`src/rtl/seg_pipe_adder_pkg.sv`:
```
// Shared defaults and mode encoding for the segmented pipelined adder.
package seg_pipe_adder_pkg;

    localparam int   DEF_WIDTH = 32;
    localparam int   DEF_SEG_W = 8;

    localparam logic MODE_ADD  = 1'b0;
    localparam logic MODE_SUB  = 1'b1;

    function automatic int num_stages(input int width, input int seg_w);
        return width / seg_w;
    endfunction

endpackage

```
`src/rtl/seg_pipe_adder_segment.sv`:
```
// One SEG_W-bit ripple-carry slice; exposes the carry into its MSB for overflow.
module adder_segment
    import seg_pipe_adder_pkg::*;
#(
    parameter int SEG_W = DEF_SEG_W
) (
    input  logic [SEG_W-1:0] a,
    input  logic [SEG_W-1:0] b,
    input  logic             ci,
    output logic [SEG_W-1:0] s,
    output logic             co,
    output logic             c_msb
);

    logic [SEG_W:0] w_c;

    always_comb begin
        w_c    = '0;
        s      = '0;
        w_c[0] = ci;
        for (int i = 0; i < SEG_W; i++) begin
            s[i]     = a[i] ^ b[i] ^ w_c[i];
            w_c[i+1] = (a[i] & b[i]) | (w_c[i] & (a[i] ^ b[i]));
        end
    end

    assign co    = w_c[SEG_W];
    assign c_msb = w_c[SEG_W-1];

endmodule

```
`src/rtl/seg_pipe_adder.sv`:
```
// Pipelined add/sub: one SEG_W carry segment resolved per stage, valid/ready on both sides.
module seg_pipe_adder
    import seg_pipe_adder_pkg::*;
#(
    parameter int WIDTH = DEF_WIDTH,
    parameter int SEG_W = DEF_SEG_W
) (
    input  logic             clk,
    input  logic             rst_n,
    input  logic             in_valid,
    output logic             in_ready,
    input  logic [WIDTH-1:0] a,
    input  logic [WIDTH-1:0] b,
    input  logic             cin,
    input  logic             sub,
    output logic             out_valid,
    input  logic             out_ready,
    output logic [WIDTH-1:0] sum,
    output logic             cout,
    output logic             of
);

    localparam int STAGES = num_stages(WIDTH, SEG_W);
    localparam int NMID   = (STAGES > 1) ? STAGES - 1 : 1;

    logic [STAGES-1:0]            w_vld_in;
    logic [STAGES-1:0][WIDTH-1:0] w_a_in, w_b_in, w_s_in, w_s_nx;
    logic [STAGES-1:0]            w_c_in, w_co, w_cm;
    logic [STAGES-1:0][SEG_W-1:0] w_seg;
    logic                         w_stall;

    logic [NMID-1:0]              r_vld_pipe;
    logic [NMID-1:0][WIDTH-1:0]   r_a, r_b, r_s;
    logic [NMID-1:0]              r_c;
    logic                         r_out_valid, r_cout, r_of;
    logic [WIDTH-1:0]             r_sum;

    assign w_stall  = r_out_valid & ~out_ready;
    assign in_ready = ~w_stall;

    for (genvar k = 0; k < STAGES; k++) begin : g_stage
        if (k == 0) begin : g_head
            // b is inverted and the +1 injected here, so sub travels with its operands
            assign w_vld_in[k] = in_valid;
            assign w_a_in[k]   = a;
            assign w_b_in[k]   = (sub == MODE_SUB) ? ~b : b;
            assign w_c_in[k]   = (sub == MODE_ADD) ? cin : 1'b1;
            assign w_s_in[k]   = '0;
        end else begin : g_body
            assign w_vld_in[k] = r_vld_pipe[k-1];
            assign w_a_in[k]   = r_a[k-1];
            assign w_b_in[k]   = r_b[k-1];
            assign w_c_in[k]   = r_c[k-1];
            assign w_s_in[k]   = r_s[k-1];
        end

        adder_segment #(.SEG_W(SEG_W)) u_seg (
            .a     (w_a_in[k][k*SEG_W +: SEG_W]),
            .b     (w_b_in[k][k*SEG_W +: SEG_W]),
            .ci    (w_c_in[k]),
            .s     (w_seg[k]),
            .co    (w_co[k]),
            .c_msb (w_cm[k])
        );

        assign w_s_nx[k] = w_s_in[k] | (WIDTH'(w_seg[k]) << (k*SEG_W));
    end

    always_ff @(posedge clk) begin
        if (!rst_n) begin
            r_vld_pipe  <= '0;
            r_out_valid <= 1'b0;
            r_sum       <= '0;
            r_cout      <= 1'b0;
            r_of        <= 1'b0;
        end else if (!w_stall) begin
            for (int k = 0; k < STAGES-1; k++) r_vld_pipe[k] <= w_vld_in[k];
            r_out_valid <= w_vld_in[STAGES-1];
            // result regs move only on a real transfer so bubbles never disturb them
            if (w_vld_in[STAGES-1]) begin
                r_sum  <= w_s_nx[STAGES-1];
                r_cout <= w_co[STAGES-1];
                r_of   <= w_co[STAGES-1] ^ w_cm[STAGES-1];
            end
        end
    end

    always_ff @(posedge clk) begin
        if (!w_stall) begin
            for (int k = 0; k < STAGES-1; k++) begin
                r_a[k] <= w_a_in[k];
                r_b[k] <= w_b_in[k];
                r_c[k] <= w_co[k];
                r_s[k] <= w_s_nx[k];
            end
        end
    end

    assign out_valid = r_out_valid;
    assign sum       = r_sum;
    assign cout      = r_cout;
    assign of        = r_of;

endmodule

```
`config.mk`:
```
export PLATFORM = ihp-sg13g2
export DESIGN_NAME = seg_pipe_adder
export DESIGN_NICKNAME = d
export VERILOG_FILES = /design/src/rtl/seg_pipe_adder_pkg.sv /design/src/rtl/seg_pipe_adder_segment.sv /design/src/rtl/seg_pipe_adder.sv
export SDC_FILE = /design/constraint.sdc
export NUM_CORES = 1
export LEC_CHECK = 0
export ABC_AREA = 1
export BUFFER_PORTS_ARGS = -buffer_cell sg13g2_buf_2
export CORE_UTILIZATION = 60
export DETAILED_ROUTE_END_ITERATION = 10
export PLACE_DENSITY = 0.95
export SYNTH_ARGS = -nofsm -noshare
export SYNTH_HDL_FRONTEND = slang
export SYNTH_SLANG_ARGS = --single-unit
```
`constraint.sdc`:
```
create_clock -name clk -period 2.95 [get_ports clk]
set_input_delay 0.1475 -clock clk [delete_from_list [all_inputs] [get_ports clk]]
set_output_delay 0.1475 -clock clk [all_outputs]
set_load 0.005 [all_outputs]
```
`ihp-sg13g2_excerpts/config.mk`:
```
# From ihp-sg13g2/config.mk (excerpt)
# A value set with ?= is a default, which the design's own settings replace.
export DONT_USE_CELLS += \
sg13g2_lgcp_1 \
sg13g2_sighold \
sg13g2_slgcp_1 \
sg13g2_dfrbp_2
export MIN_ROUTING_LAYER    ?= Metal2
export MAX_ROUTING_LAYER    ?= Metal5
```
`ihp-sg13g2_excerpts/tech.lef`:
```
# From ihp-sg13g2/lef/sg13g2_tech.lef (excerpt)
LAYER Metal2
  TYPE ROUTING ;
  DIRECTION VERTICAL ;
  PITCH 0.48 ;
  WIDTH 0.20 ;
END Metal2
LAYER Metal3
  TYPE ROUTING ;
  DIRECTION HORIZONTAL ;
  PITCH 0.42 ;
  WIDTH 0.20 ;
END Metal3
LAYER Metal4
  TYPE ROUTING ;
  DIRECTION VERTICAL ;
  PITCH 0.48 ;
  WIDTH 0.20 ;
END Metal4
LAYER Metal5
  TYPE ROUTING ;
  DIRECTION HORIZONTAL ;
  PITCH 0.42 ;
  WIDTH 0.20 ;
END Metal5
# From ihp-sg13g2/lef/sg13g2_stdcell.lef (excerpt)
SITE CoreSite
  CLASS CORE ;
  SIZE 0.48 BY 3.78 ;
END CoreSite
```
`ihp-sg13g2_excerpts/setRC.tcl`:
```
# From ihp-sg13g2/setRC.tcl (excerpt)
# Resistance in kohm and capacitance in pF, per um of wire. Final timing uses extracted values instead.
set_layer_rc -layer Metal2 -resistance 2.53519E-03 -capacitance 1.69121E-04
set_layer_rc -layer Metal3 -resistance 1.54329E-03 -capacitance 1.82832E-04
set_layer_rc -layer Metal4 -resistance 6.31424E-04 -capacitance 1.66454E-04
set_layer_rc -layer Metal5 -resistance 6.84051E-04 -capacitance 8.57431E-05
set_wire_rc -signal -resistance 2.07259E-03 -capacitance 1.73072E-04
set_wire_rc -clock -resistance 2.48603E-03 -capacitance 1.44812E-04
```
`ihp-sg13g2_excerpts/cells.lib`:
```
/* An excerpt, not the whole library; the values are those that the flow read. It holds, for a
   selection of cell families, the type with the most instances after synthesis of the first run.
   Some cells of the worst setup path after synthesis of the first run are included. Some of that
   path's arcs have their delay table, with only the index points near the path's slews and loads.
   Of an arc's conditions, only those that set its delay on the path are kept. The other tables are
   samples, cut to their first index points. Other cells, attributes and tables are omitted. */
/* ihp-sg13g2/lib/sg13g2_stdcell_typ_1p20V_25C.lib */
library (sg13g2_stdcell_typ_1p20V_25C) {
  delay_model : table_lookup;
  capacitive_load_unit (1,pf);
  leakage_power_unit : "1pW";
  time_unit : "1ns";
  voltage_unit : "1V";
  input_threshold_pct_fall : 50;
  input_threshold_pct_rise : 50;
  nom_temperature : 25;
  nom_voltage : 1.2;
  output_threshold_pct_fall : 50;
  output_threshold_pct_rise : 50;
  slew_lower_threshold_pct_fall : 20;
  slew_lower_threshold_pct_rise : 20;
  slew_upper_threshold_pct_fall : 80;
  slew_upper_threshold_pct_rise : 80;
  operating_conditions (sg13g2_stdcell_typ_1p20V_25C) {
    process : 1;
    temperature : 25;
    voltage : 1.2;
  }
  lu_table_template (TIMING_DELAY_7x7ds1) {
    variable_1 : input_net_transition;
    variable_2 : total_output_net_capacitance;
  }
  power_lut_template (passive_POWER_7x1ds1) {
    variable_1 : input_transition_time;
  }
  cell (sg13g2_a21oi_1) {
    area : 9.072;
    cell_leakage_power : 114.477;
    pin (Y) {
      direction : "output";
      function : "!((A1*A2)+B1)";
      timing () {
        related_pin : "A1";
        timing_sense : negative_unate;
        timing_type : combinational;
        cell_fall (TIMING_DELAY_7x7ds1) {
          index_1 ("0.0186, 0.0966");
          index_2 ("0.001, 0.0234, 0.039");
          values ( \
            "0.0394872, 0.134277, 0.198303", \
            "0.0686326, 0.176287, 0.240891" \
          );
        }
      }
    }
    pin (A1) {
      direction : "input";
      capacitance : 0.00301392;
      rise_capacitance : 0.00298592;
      fall_capacitance : 0.00304192;
    }
    pin (A2) {
      direction : "input";
      capacitance : 0.00304949;
      rise_capacitance : 0.00309582;
      fall_capacitance : 0.00300316;
    }
    pin (B1) {
      direction : "input";
      capacitance : 0.00287829;
      rise_capacitance : 0.0029488;
      fall_capacitance : 0.00280779;
    }
  }
  cell (sg13g2_dfrbpq_1) {
    area : 48.9888;
    cell_leakage_power : 510.516;
    pin (Q) {
      direction : "output";
      function : "IQ";
      timing () {
        related_pin : "CLK";
        timing_sense : non_unate;
        timing_type : rising_edge;
        cell_rise (TIMING_DELAY_7x7ds1) {
          index_1 ("0.0186, 0.0966");
          index_2 ("0.001, 0.0234");
          values ( \
            "0.156312, 0.221556", \
            "0.193883, 0.259702" \
          );
        }
      }
    }
    pin (CLK) {
      direction : "input";
      capacitance : 0.00276968;
      rise_capacitance : 0.00296935;
      fall_capacitance : 0.00253673;
      internal_power () {
        rise_power (passive_POWER_7x1ds1) {
          index_1 ("0.0186, 0.0966");
          values ( \
            "0.0110468, 0.0106605" \
          );
        }
      }
    }
    pin (D) {
      direction : "input";
      capacitance : 0.00141962;
      rise_capacitance : 0.00140953;
      fall_capacitance : 0.00142972;
    }
    pin (RESET_B) {
      direction : "input";
      capacitance : 0.00508666;
      rise_capacitance : 0.00509659;
      fall_capacitance : 0.00507838;
    }
    ff (IQ,IQN) {
      clear : "RESET_B'";
      clocked_on : "CLK";
      next_state : "D";
    }
  }
  cell (sg13g2_nand2_1) {
    area : 7.2576;
    cell_leakage_power : 81.2456;
    pin (Y) {
      direction : "output";
      function : "!(A*B)";
      timing () {
        related_pin : "A";
        timing_sense : negative_unate;
        timing_type : combinational;
        cell_fall (TIMING_DELAY_7x7ds1) {
          index_1 ("0.0186, 0.0966");
          index_2 ("0.001, 0.0234");
          values ( \
            "0.0301493, 0.124142", \
            "0.0529312, 0.165599" \
          );
        }
      }
    }
    pin (A) {
      direction : "input";
      capacitance : 0.00288593;
      rise_capacitance : 0.00292764;
      fall_capacitance : 0.00284422;
    }
    pin (B) {
      direction : "input";
      capacitance : 0.00297812;
      rise_capacitance : 0.00309603;
      fall_capacitance : 0.0028602;
    }
  }
  cell (sg13g2_nor2_1) {
    area : 7.2576;
    cell_leakage_power : 82.9235;
    pin (Y) {
      direction : "output";
      function : "!(A+B)";
    }
    pin (A) {
      direction : "input";
      capacitance : 0.00304068;
      rise_capacitance : 0.00301218;
      fall_capacitance : 0.00306918;
    }
    pin (B) {
      direction : "input";
      capacitance : 0.00291906;
      rise_capacitance : 0.00299277;
      fall_capacitance : 0.00284534;
    }
  }
  cell (sg13g2_o21ai_1) {
    area : 9.072;
    cell_leakage_power : 126.64;
    pin (Y) {
      direction : "output";
      function : "!((A1+A2)*B1)";
    }
    pin (A1) {
      direction : "input";
      capacitance : 0.00337155;
      rise_capacitance : 0.00346418;
      fall_capacitance : 0.00327892;
    }
    pin (A2) {
      direction : "input";
      capacitance : 0.0033406;
      rise_capacitance : 0.00352754;
      fall_capacitance : 0.00315366;
    }
    pin (B1) {
      direction : "input";
      capacitance : 0.00320963;
      rise_capacitance : 0.00329962;
      fall_capacitance : 0.00311964;
    }
  }
  cell (sg13g2_xor2_1) {
    area : 14.5152;
    pin (X) {
      direction : "output";
      function : "(A^B)";
      timing () {
        related_pin : "B";
        timing_sense : positive_unate;
        timing_type : combinational;
        when : "!A";
        cell_rise (TIMING_DELAY_7x7ds1) {
          index_1 ("0.0186, 0.0966");
          index_2 ("0.001, 0.0234");
          values ( \
            "0.0748588, 0.203347", \
            "0.106176, 0.236836" \
          );
        }
      }
    }
    pin (A) {
      direction : "input";
      capacitance : 0.00574527;
      rise_capacitance : 0.00581365;
      fall_capacitance : 0.00567688;
    }
    pin (B) {
      direction : "input";
      capacitance : 0.00513561;
      rise_capacitance : 0.00521677;
      fall_capacitance : 0.00505445;
    }
  }
}
```
== Cells and area after synthesis of the first run, for the excerpt's cell types ==
{| class="wikitable"
|+ Cells by type
! cell !! count !! area of all instances (µm²)
|-
| dfrbpq_1 || 185 || 9062.9
|-
| nand2_1 || 93 || 675.0
|-
| a21oi_1 || 91 || 825.6
|-
| o21ai_1 || 82 || 743.9
|-
| nor2_1 || 58 || 420.9
|-
| xor2_1 || 35 || 508.0
|-
| types not in the excerpt (16) || 254 || 2839.4
|-
| total || 798 || 15075.7
|}

== Worst setup path after synthesis of the first run, arc by arc ==
Ideal clock, no wire load.

* Path kind: register to register
* Launch clock arrival: 0.0000 ns

{| class="wikitable"
|+ Arcs
! cell !! arc !! edge in and out !! slew at the input (ns) !! fanout !! output load (pF) !! arc delay (ns)
|-
| dfrbpq_1 || CLK -> Q || rise -> rise || 0.0000 || 3 || 0.0118 || 0.1788
|-
| xor2_1 || A -> X || rise -> rise || 0.0588 || 2 || 0.0080 || 0.1327
|-
| nand2_1 || A -> Y || rise -> fall || 0.0961 || 1 || 0.0028 || 0.0621
|-
| nand2_1 || A -> Y || fall -> rise || 0.0435 || 2 || 0.0080 || 0.0517
|-
| nand2_1 || A -> Y || rise -> fall || 0.0489 || 1 || 0.0055 || 0.0593
|-
| nand2_2 || A -> Y || fall -> rise || 0.0520 || 2 || 0.0080 || 0.0401
|-
| nand2_1 || A -> Y || rise -> fall || 0.0355 || 1 || 0.0028 || 0.0432
|-
| nand2_1 || A -> Y || fall -> rise || 0.0382 || 2 || 0.0080 || 0.0499
|-
| nand2_1 || A -> Y || rise -> fall || 0.0489 || 1 || 0.0055 || 0.0593
|-
| nand2_2 || A -> Y || fall -> rise || 0.0520 || 2 || 0.0080 || 0.0401
|-
| nand2_1 || A -> Y || rise -> fall || 0.0355 || 1 || 0.0055 || 0.0548
|-
| nand2_2 || A -> Y || fall -> rise || 0.0520 || 2 || 0.0080 || 0.0401
|-
| nand2_1 || A -> Y || rise -> fall || 0.0355 || 1 || 0.0055 || 0.0548
|-
| nand2_2 || A -> Y || fall -> rise || 0.0520 || 2 || 0.0080 || 0.0401
|-
| nand2_1 || A -> Y || rise -> fall || 0.0355 || 2 || 0.0057 || 0.0556
|-
| nand2_1 || A -> Y || fall -> rise || 0.0529 || 2 || 0.0081 || 0.0555
|-
| xor2_1 || B -> X || rise -> rise || 0.0520 || 1 || 0.0030 || 0.0998
|-
| a21oi_1 || A1 -> Y || rise -> fall || 0.0550 || 1 || 0.0014 || 0.0550
|}

* Arrival: 1.1730 ns
* Required time: 2.8239 ns
* Path slack: 1.6509 ns

==> results of run 1 <==
layer usage:
layer,global-route usage,vias to the layer above,wire [um]
Metal1,-,3385,-
Metal2,0.278,2722,16100
Metal3,0.129,159,9720
Metal4,0.00416,0,1080
Metal5,0,-,0
layout make-up:
type	instances	share of cell area
clock buffer	49	0.0761
clock inverter	7	0.00193
inverter	58	0.0160
multi-input combinational	511	0.271
sequential	185	0.458
tie	185	0.0679
timing repair buffer	211	0.109
stage by stage:
step	setup WS, ps	power (W)	area (um^2)
finish	1260	0.00706	19800
global route	1110	0.00730	19800
CTS	1230	0.00706	19800
detailed placement	1180	0.00461	17500
global placement	1310	0.00456	17500
floorplan	1650	0.00441	16400
cell families after synthesis:
family	Yosys count	share of synthesized area
AO/OA/AOI/OAI	178	0.108
XOR/XNOR	86	0.0828
buffers and inverters	101	0.0431
flip-flops	185	0.601
multiplexers	49	0.0590
other	1	0.000481
AND/OR/NAND/NOR	198	0.105
path summary, 6_finish.rpt:
check	slack [ps]	end
setup / recovery	1260	r_b[52]
hold / removal	20	r_b[23]
setup reg to reg	1260	r_b[52]
hold reg to reg	290	r_b[30]
flip-flops by register name (all words and copies together), names as in the netlist:
register,cells
r_a,48
r_b,48
r_s,48
sum,32
r_c,3
r_vld_pipe,3
cout,1
of,1
out_valid,1
synth_stat cells (4+ instances only):
| cell type | instances |
|---|---|
| buf_1 | 39 |
| mux2_1 | 49 |
| nand2_1 | 93 |
| nor2_1 | 58 |
| xnor2_1 | 51 |
| nand2_2 | 29 |
| o21ai_1 | 82 |
| inv_1 | 58 |
| nand3_1 | 9 |
| dfrbpq_1 | 185 |
| xor2_1 | 35 |
| a21oi_1 | 91 |
| nand3b_1 | 4 |
worst max-delay path: cells and delay by family, from the launching register on:
family,cells,cell delay (ps)
DFF,1,180
and+or+nand+nor,1,160
buffers and inverters,5,1020
muxes,1,210
where the power goes:
group / internal [W] / switching [W] / total (W)
Combinational: 0.000319 / 0.000362 / 0.000681
Clock: 0.00162 / 0.000786 / 0.00240
Sequential: 0.00384 / 0.000136 / 0.00397
what timing repair did:
item | in CTS | in global routing
setup buffers | 0 | 0
endpoints found under the hold margin | 52 | 1
hold buffers | 47 | 1
==> impl_metrics.py, run 1 <==
metrics = {
    "grt": {
        "overflow": 0,
        "grt_pass1_vias": 6488,
        "grt_pass1_wl_um": 42700,
        "grt_use_total": 0.0987,
        "antenna_found_initial": 0,
        "grt_start_max_net_pins": 17,
    },
    "route": {
        "dr.first_iter.drc_count": 306,
        "wire_per_inst_um": 22.3,
        "postRouteWirelength_um": 26900,
        "route.detailed.drc": 0,
        "drt_first_pass_iters": 4,
        "vias": 6266,
        "vias_per_cell": 5.20,
        "ant_nets": 0,
    },
    "status": {
        "violations": "fanout limit",
        "outcome": "complete, but fails checks",
    },
    "synth": {
        "synth_top_area_share": 0.601,
        "yosysUniqueCellTypes": 22,
        "yosys_warnings": 1,
        "syn_inst": 798,
        "synth_top_flop_cell": "dfrbpq_1",
        "ys_seq_area_frac": 0.601,
        "synth_area_per_cell_um2": 18.9,
        "yosysTopAreaCell": "dfrbpq_1",
        "synth_area_mm2": 0.0151,
        "yosys-top-cells-area": "dfrbpq_1 60%, mux2_1 5.9%, a21oi_1 5.5%, o21ai_1 4.9%, xnor2_1 4.9%",
        "synth_seq_cells": 185,
    },
    "critical_path": {
        "critPathKind": "register to register",
        "path_common_cell": "buf_1",
        "crit_chain": "nor2b_1, buf_1, buf_1, buf_1, buf_1, buf_1, mux2_1",
        "worstSetupEndpointType": "register",
        "critPathMaxFanout": 8,
        "r2r_start": "out_valid",
        "crit_path_top_delay_cell": "buf_1",
        "critPathArrivalTime_ps": 1930,
        "cp-startpoint": "out_valid",
        "rr_worst_depth": 7,
        "crit_path_start_kind": "register",
        "cp_data_required_time_ps": 3190,
        "slowest_delay_ps": 220,
    },
    "placement": {
        "portBuffers": 105,
        "gp_congestion": 0.494,
        "dp_cells": 1102,
        "dp_hpwl_um": 18200,
    },
    "clocking": {
        "htreeDepth": 5,
        "clk_pin_slew_ps": 30,
        "cts_buffer_depth": 3,
        "cts_tree": "built",
        "cts_resized": 0,
        "cts.sinks": 185,
        "clk_latency_ps": 370,
        "cts_made_buffers": 49,
        "cts-root-buf": "buf_8",
    },
    "cells_and_area": {
        "area_delta_synth_final_pct": 31.2,
        "ff_latch_area_mm2": 0.00906,
        "stdcell_count": 1206,
        "multi_input_area_mm2": 0.00536,
        "n_fill_cell": 871,
        "final_cell_mix": "185 x dfrbpq_1, 185 x tiehi, 105 x buf_2",
        "layout-drive-gt1-share": 0.153,
        "antennaDiodeCount": 0,
        "nets": 1271,
        "utilization": 0.808,
    },
    "sta": {
        "drv_fanout": 1,
        "setup_viol": 0,
        "hold_violations": 0,
        "whs_ps": 22.0,
        "finalCritPeriodShare": 0.572,
        "fmax_mhz": 593,
        "slew_viol_final": 0,
        "setup_tns_ps": 0,
        "worst_pin_slew_ps": 284,
        "finalCriticalPeriod_ps": 1690,
        "rsz0062_at_grt": "false",
        "max_slew_margin": 0.887,
        "fin_skew_ps": 6.18,
    },
    "min_path": {
        "hold_class": "primary input to register",
        "hp-start": "b[23]",
        "hold_path_depth": 3,
    },
    "job": {
        "drv_cap": 0,
    },
    "die": {
        "start_util": 0.616,
        "nWellTaps": 0,
        "top_level_ports": 106,
        "die-height_um": 194,
        "core_mm2": 0.0245,
        "rows": 41,
        "die_w_um": 194,
        "die-area_mm2": 0.0374,
    },
    "power_and_ir_drop": {
        "irDropWorstVdd_uv": 9840,
        "power_leakage_nw": 461,
        "p_per_area_mw_per_mm2": 357,
    },
}
No activity file was read; power rests on OpenSTA's default activity.
==> inputs of run 2 (changes only) <==
- ABC_AREA: 1 -> 0
- CORE_UTILIZATION: 60 -> 58
- PLACE_DENSITY: 0.95 -> 0.92
- clock period: 2.95 -> 1.72 ns (I/O delays scaled with it)
==> run 2 against run 1 <==
  * The run still ends with fanout limit unresolved
  * Sequential power rose by 69%
  * Total power rose by 69%
  * Synthesized cell count rose by 2.0%
  * Global-route usage fell by 0.60 points
  * Critical endpoint is now sum[31]
==> impl_metrics.py, run 2 <==
metrics = {
    "critical_path": {
        "crit_path_top_delay_cell": "dfrbpq_1",
        "critPathKind": "register to register",
        "critPathMaxFanout": 8,
        "cp_data_required_time_ps": 1980,
        "rr_worst_depth": 9,
        "critPathArrivalTime_ps": 1830,
        "slowest_delay_ps": 240,
        "crit_path_start_kind": "register",
        "crit_chain": "or2_1, a221oi_1, nor4_1, nor3_2, a21o_1, nand3_1, xnor2_1, o21ai_1, and2_1",
        "worstSetupEndpointType": "register",
    },
    "die": {
        "nWellTaps": 0,
        "core_mm2": 0.0279,
        "die-area_mm2": 0.0415,
        "rows": 44,
        "die-height_um": 204,
        "die_w_um": 204,
        "start_util": 0.591,
        "top_level_ports": 106,
    },
    "synth": {
        "syn_inst": 814,
        "yosysTopAreaCell": "dfrbpq_1",
        "yosysUniqueCellTypes": 34,
        "synth_seq_cells": 185,
        "yosys-top-cells-area": "dfrbpq_1 55%, mux2_1 14%, xnor2_1 6.3%, o21ai_1 4.2%, nand2_1 2.9%",
        "synth_top_area_share": 0.549,
        "synth_area_per_cell_um2": 20.3,
        "synthTopCellsByCount": "185 x dfrbpq_1, 124 x mux2_1, 76 x o21ai_1",
        "ys_seq_area_frac": 0.549,
        "synth_area_mm2": 0.0165,
        "yosysMostFrequentCell": "dfrbpq_1",
        "synth_top_flop_cell": "dfrbpq_1",
        "yosys_warnings": 1,
    },
    "cells_and_area": {
        "largestRegisters": "r_a x48, r_b x48, r_s x48",
        "area_delta_synth_final_pct": 26.7,
        "final_cell_mix": "185 x dfrbpq_1, 185 x tiehi, 124 x mux2_1",
        "nets": 1276,
        "final_area_mm2": 0.0209,
        "n_fill_cell": 1087,
        "antennaDiodeCount": 0,
        "layout-drive-gt1-share": 0.135,
    },
    "placement": {
        "placed_cell_area_mm2": 0.0185,
        "dp_hpwl_um": 19900,
        "portBuffers": 105,
        "gp_congestion": 0.500,
        "dp_worst_setup_slack_ps": 72.1,
    },
    "grt": {
        "grt_use_total": 0.0927,
        "antenna_found_initial": 0,
        "grt_pass1_wl_um": 44900,
        "grt_start_max_net_pins": 17,
        "grt_pass1_vias": 6734,
        "overflow": 0,
    },
    "job": {
        "drv_cap": 0,
    },
    "sta": {
        "fin_skew_ps": 12.4,
        "slew_viol_final": 0,
        "finalCriticalPeriod_ps": 1570,
        "setup_viol": 0,
        "finalWorstSetupSlack_ps": 145,
        "setup_tns_ps": 0,
        "fmax_mhz": 635,
        "hold_violations": 0,
        "worst_pin_slew_ps": 272,
        "max_slew_margin": 0.891,
        "finalCritPeriodShare": 0.915,
        "drv_fanout": 1,
        "rsz0062_at_grt": "false",
    },
    "route": {
        "wire_per_inst_um": 23.4,
        "route.detailed.drc": 0,
        "postRouteWirelength_um": 28300,
        "dr.first_iter.drc_count": 367,
        "ant_nets": 0,
        "vias": 6504,
        "drt_first_pass_iters": 4,
        "vias_per_cell": 5.37,
    },
    "clocking": {
        "cts_made_buffers": 49,
        "cts-root-buf": "buf_8",
        "cts_buffer_depth": 3,
        "cts.sinks": 185,
        "clk_pin_slew_ps": 30,
        "cts_tree": "built",
        "htreeDepth": 5,
        "clk_latency_ps": 380,
    },
    "status": {
        "outcome": "complete, but fails checks",
        "violations": "fanout limit",
    },
    "min_path": {
        "hold_class": "primary input to register",
        "hold_path_depth": 4,
    },
    "power_and_ir_drop": {
        "p_per_area_mw_per_mm2": 570,
        "irDropWorstVdd_uv": 11600,
        "power_leakage_nw": 616,
    },
}
==> run 2: cell types whose count changed after synthesis, moves of 15 or more <==
cell,delta
mux2_1,+75
inv_1,-43
xnor2_1,+21
or2_1,+16
nand2_2,-29
a21oi_1,-61
xor2_1,-19
and2_1,+48
nor2_1,-23
nor3_1,+15
nand2_1,-27
==> run 2: layout make-up <==
cell class / instances / area, um^2 / share of cell area
tie: 185 / 1340 / 0.0642
clock buffer: 49 / 1500 / 0.0719
inverter: 15 / 81.6 / 0.00390
timing repair buffer: 214 / 2220 / 0.106
multi-input combinational: 556 / 6670 / 0.319
clock inverter: 7 / 38.1 / 0.00182
sequential: 185 / 9060 / 0.433
==> run 2: path summary, 6_finish.rpt <==
kind / from / to / slack [ps]
setup / recovery: r_b[89] / sum[31] / 150
hold / removal: a[4] / r_s[4] / 50
setup reg to reg: r_b[89] / sum[31] / 150
hold reg to reg: r_b[17] / r_b[17] / 280
==> run 2: repair_timing <==
action / CTS / global route
endpoints found under the hold margin: 53 / 1
gates resized for setup: 0 / 2
setup endpoints to repair: 0 / 4
setup buffers: 0 / 4
hold buffers: 51 / 1
==> run 2: logic make-up (layout without fill, tap and decap cells) <==
| kind of cell | after synthesis | after routing | synth area share |
|---|---|---|---|
| and+or+nand+nor | 212 | 212 | 0.111 |
| other | 1 | 185 | 0.000440 |
| xor gates and xnor gates | 88 | 88 | 0.0774 |
| AOI/OAI and AO/OA | 132 | 132 | 0.0787 |
| muxes | 124 | 124 | 0.136 |
| buffers and inverters | 72 | 285 | 0.0470 |
| DFF | 185 | 185 | 0.549 |
==> run 2: critical path, delay by kind of cell (launching register included) <==
kind / cells / cell delay [ps]
AND/OR/NAND/NOR: 5 / 650
flip-flops: 1 / 240
XOR/XNOR: 1 / 130
AO/OA/AOI/OAI: 3 / 420
==> run 2: where the power goes <==
group | internal (W) | switching (W)
registers | 0.00646 | 0.000253
clock network | 0.00277 | 0.00135
logic | 0.000596 | 0.000481
==> run 2: layer usage <==
metal | vias up | part of all wire | routed length [um] | global-route usage
Metal1 | 3517 | - | - | -
Metal2 | 2874 | 0.58 | 16500 | 0.252
Metal3 | 113 | 0.40 | 11200 | 0.132
Metal4 | 0 | 0.023 | 664 | 0.000859
Metal5 | - | 0 | 0 | 0
==> run 2: through the flow <==
stage / hold slack (ps) / utilization / power (W) / cells
2_1_floorplan: 196 / - / 0.00746 / 998
3_3_place_gp: 271 / 0.661 / 0.00764 / 1099
3_5_place_dp: 275 / 0.661 / 0.00772 / 1099
4_1_cts: 14.4 / 0.746 / 0.0119 / 1206
5_1_grt: 49.4 / 0.748 / 0.0123 / 1211
6_report: 50.7 / 0.748 / 0.0119 / 1211
==> inputs of run 3 (changes only) <==
- ABC_AREA: 0 -> 1
- SKIP_CTS_REPAIR_TIMING: default -> 1
- SLEW_MARGIN: default -> 0
==> run 3 against run 2 <==
  * The flow still finishes with violations (fanout limit)
  * Maximum frequency up 1.8%
  * Critical endpoint is now r_c[1]
  * Sequential share of layout area increased by 2.2 points
  * Global-route usage fell by 0.60 points
  * Critical path depth is 8 higher
  * Die area down 7.2%
  * Count of clock-buffer cells in the layout is the same
  * Worst setup slack improved by 28 ps
  * Core utilization is 3.0 points higher
  * Routed wire length shrank 8.8%
==> impl_metrics.py, run 3 (synthesis gave the netlist of run 1 again) <==
metrics = {
    "status": {
        "outcome": "complete, but fails checks",
        "violations": "fanout limit",
    },
    "sta": {
        "setup_viol": 0,
        "setup_tns_ps": 0,
        "slew_viol_final": 0,
        "rsz0062_at_grt": "false",
        "drv_fanout": 1,
        "fmax_mhz": 646,
        "fin_skew_ps": 5.97,
        "finalCriticalPeriod_ps": 1550,
        "finalCritPeriodShare": 0.899,
        "hold_violations": 0,
        "whs_ps": 2.87,
        "worst_pin_slew_ps": 317,
        "max_slew_margin": 0.874,
    },
    "placement": {
        "dp_cells": 1109,
        "dp_hpwl_um": 18600,
        "gp_congestion": 0.516,
        "portBuffers": 105,
        "placed_cell_area_mm2": 0.0175,
    },
    "die": {
        "top_level_ports": 106,
        "rows": 42,
        "die-height_um": 196,
        "die-area_mm2": 0.0385,
        "nWellTaps": 0,
        "start_util": 0.591,
        "core_mm2": 0.0255,
        "die_w_um": 196,
    },
    "grt": {
        "antenna_found_initial": 0,
        "grt_pass1_wl_um": 39200,
        "grt_use_total": 0.0867,
        "grt_start_max_net_pins": 17,
        "grt_pass1_vias": 6185,
        "overflow": 0,
    },
    "power_and_ir_drop": {
        "p_per_area_mw_per_mm2": 606,
        "power_frac_seq": 0.565,
        "irDropWorstVdd_uv": 6820,
        "switching_power_w": 0.00215,
        "swShare": 0.178,
        "clockPowerShare": 0.339,
        "share_comb_of_total_power": 0.096,
        "power_leakage_nw": 524,
        "p_int_w": 0.00991,
    },
    "clocking": {
        "cts_buffer_depth": 3,
        "cts-root-buf": "buf_8",
        "cts.sinks": 185,
        "cts_made_buffers": 49,
        "htreeDepth": 5,
        "clk_latency_ps": 370,
        "clk_pin_slew_ps": 30,
        "cts_tree": "built",
    },
    "critical_path": {
        "crit_path_start_kind": "register",
        "ff2ff_setup_slack_ps": 170,
        "rr_worst_depth": 17,
        "critPathArrivalTime_ps": 1780,
        "worstSetupEndpointType": "register",
        "critPathKind": "register to register",
        "rr_endpoint": "r_c[1]",
        "cp-startpoint": "r_b[8]",
        "r2r_start": "r_b[8]",
        "crit_end": "r_c[1]",
        "cp_data_required_time_ps": 1950,
        "critPathMaxFanout": 3,
    },
    "route": {
        "route.metal4.wl_um": 705,
        "wire_per_inst_um": 21.3,
        "vias": 6153,
        "dr.first_iter.drc_count": 260,
        "ant_nets": 0,
        "wl_metal2_um": 15100,
        "vias_per_cell": 5.06,
        "wl_metal3_um": 9970,
        "route.detailed.drc": 0,
        "drt_first_pass_iters": 4,
        "postRouteWirelength_um": 25800,
    },
    "cells_and_area": {
        "largestRegisters": "r_a x48, r_b x48, r_s x48",
        "area_delta_synth_final_pct": 31.9,
        "final_area_mm2": 0.0199,
        "utilization": 0.779,
        "final_cell_mix": "185 x dfrbpq_1, 185 x tiehi, 109 x buf_2",
        "stdcell_count": 1215,
        "n_fill_cell": 932,
        "layout-drive-gt1-share": 0.156,
        "nets": 1280,
        "antennaDiodeCount": 0,
    },
    "job": {
        "drv_cap": 0,
    },
    "min_path": {
        "hold_class": "primary input to register",
    },
}
## run 3: cell count changes in the layout (fill, tap and decap cells not counted), sizes merged, moves of 21 or more
cell,before,now
nand2,66,122
xnor2,72,51
nor2,35,58
mux2,124,49
and2,48,0
a21oi,30,92
inv,22,65
## run 3: worst max-delay path, cell delays in order (launching register included)
cell,delay (ps)
dfrbpq_1,200
xor2_1,150
nand2_1,90
o21ai_1,100
nand2_1,100
o21ai_1,80
nand2_1,90
nand2_2,50
nand2_1,60
nand2_2,50
nand2_1,60
nand2_2,50
nand2_2,50
nand2_2,40
nand2_2,50
nand2_1,40
nand2_1,80
a22oi_1,80
## run 3: routing by layer
layer / part of all wire / vias to the layer above / GRT usage
Metal1: - / 3401 / -
Metal2: 0.59 / 2640 / 0.232
Metal3: 0.39 / 107 / 0.126
Metal4: 0.027 / 5 / 0.000346
Metal5: 0.0013 / - / 0
## run 3: power by group through the flow
stage               clock network, W  logic [W]  registers, W
detailed placement                 0    0.00106       0.00685
CTS                          0.00411    0.00108       0.00681
floorplan                          0   0.000795       0.00677
finish                       0.00408    0.00116       0.00681
global placement                   0    0.00101       0.00682
global route                 0.00431    0.00130       0.00686
## run 3: metrics by stage
step	total power, W	worst slack (ps)
after floorplan	0.00757	421
after global placement	0.00783	342
after detailed placement	0.00791	249
after CTS	0.0120	237
after global routing	0.0125	32.6
final	0.0121	173
## run 3: worst min-delay path by stage
stage,cells past startpoint,start,to
final,4,a[7],r_c[0]
after global routing,5,a[6],r_c[0]
after CTS,3,rst_n,sum[1]
after detailed placement,3,rst_n,sum[1]
after global placement,3,rst_n,sum[1]
after floorplan,2,a[8],r_a[8]
## run 3: cell type report
| type | count | area, um^2 | area share |
|---|---|---|---|
| multi-input cells | 511 | 5360 | 0.269 |
| flip-flops and latches | 185 | 9060 | 0.456 |
| clock inverters | 7 | 38.1 | 0.00192 |
| tie cells | 185 | 1340 | 0.0675 |
| clock buffers | 49 | 1500 | 0.0757 |
| repair buffers | 220 | 2260 | 0.114 |
| inverters | 58 | 316 | 0.0159 |
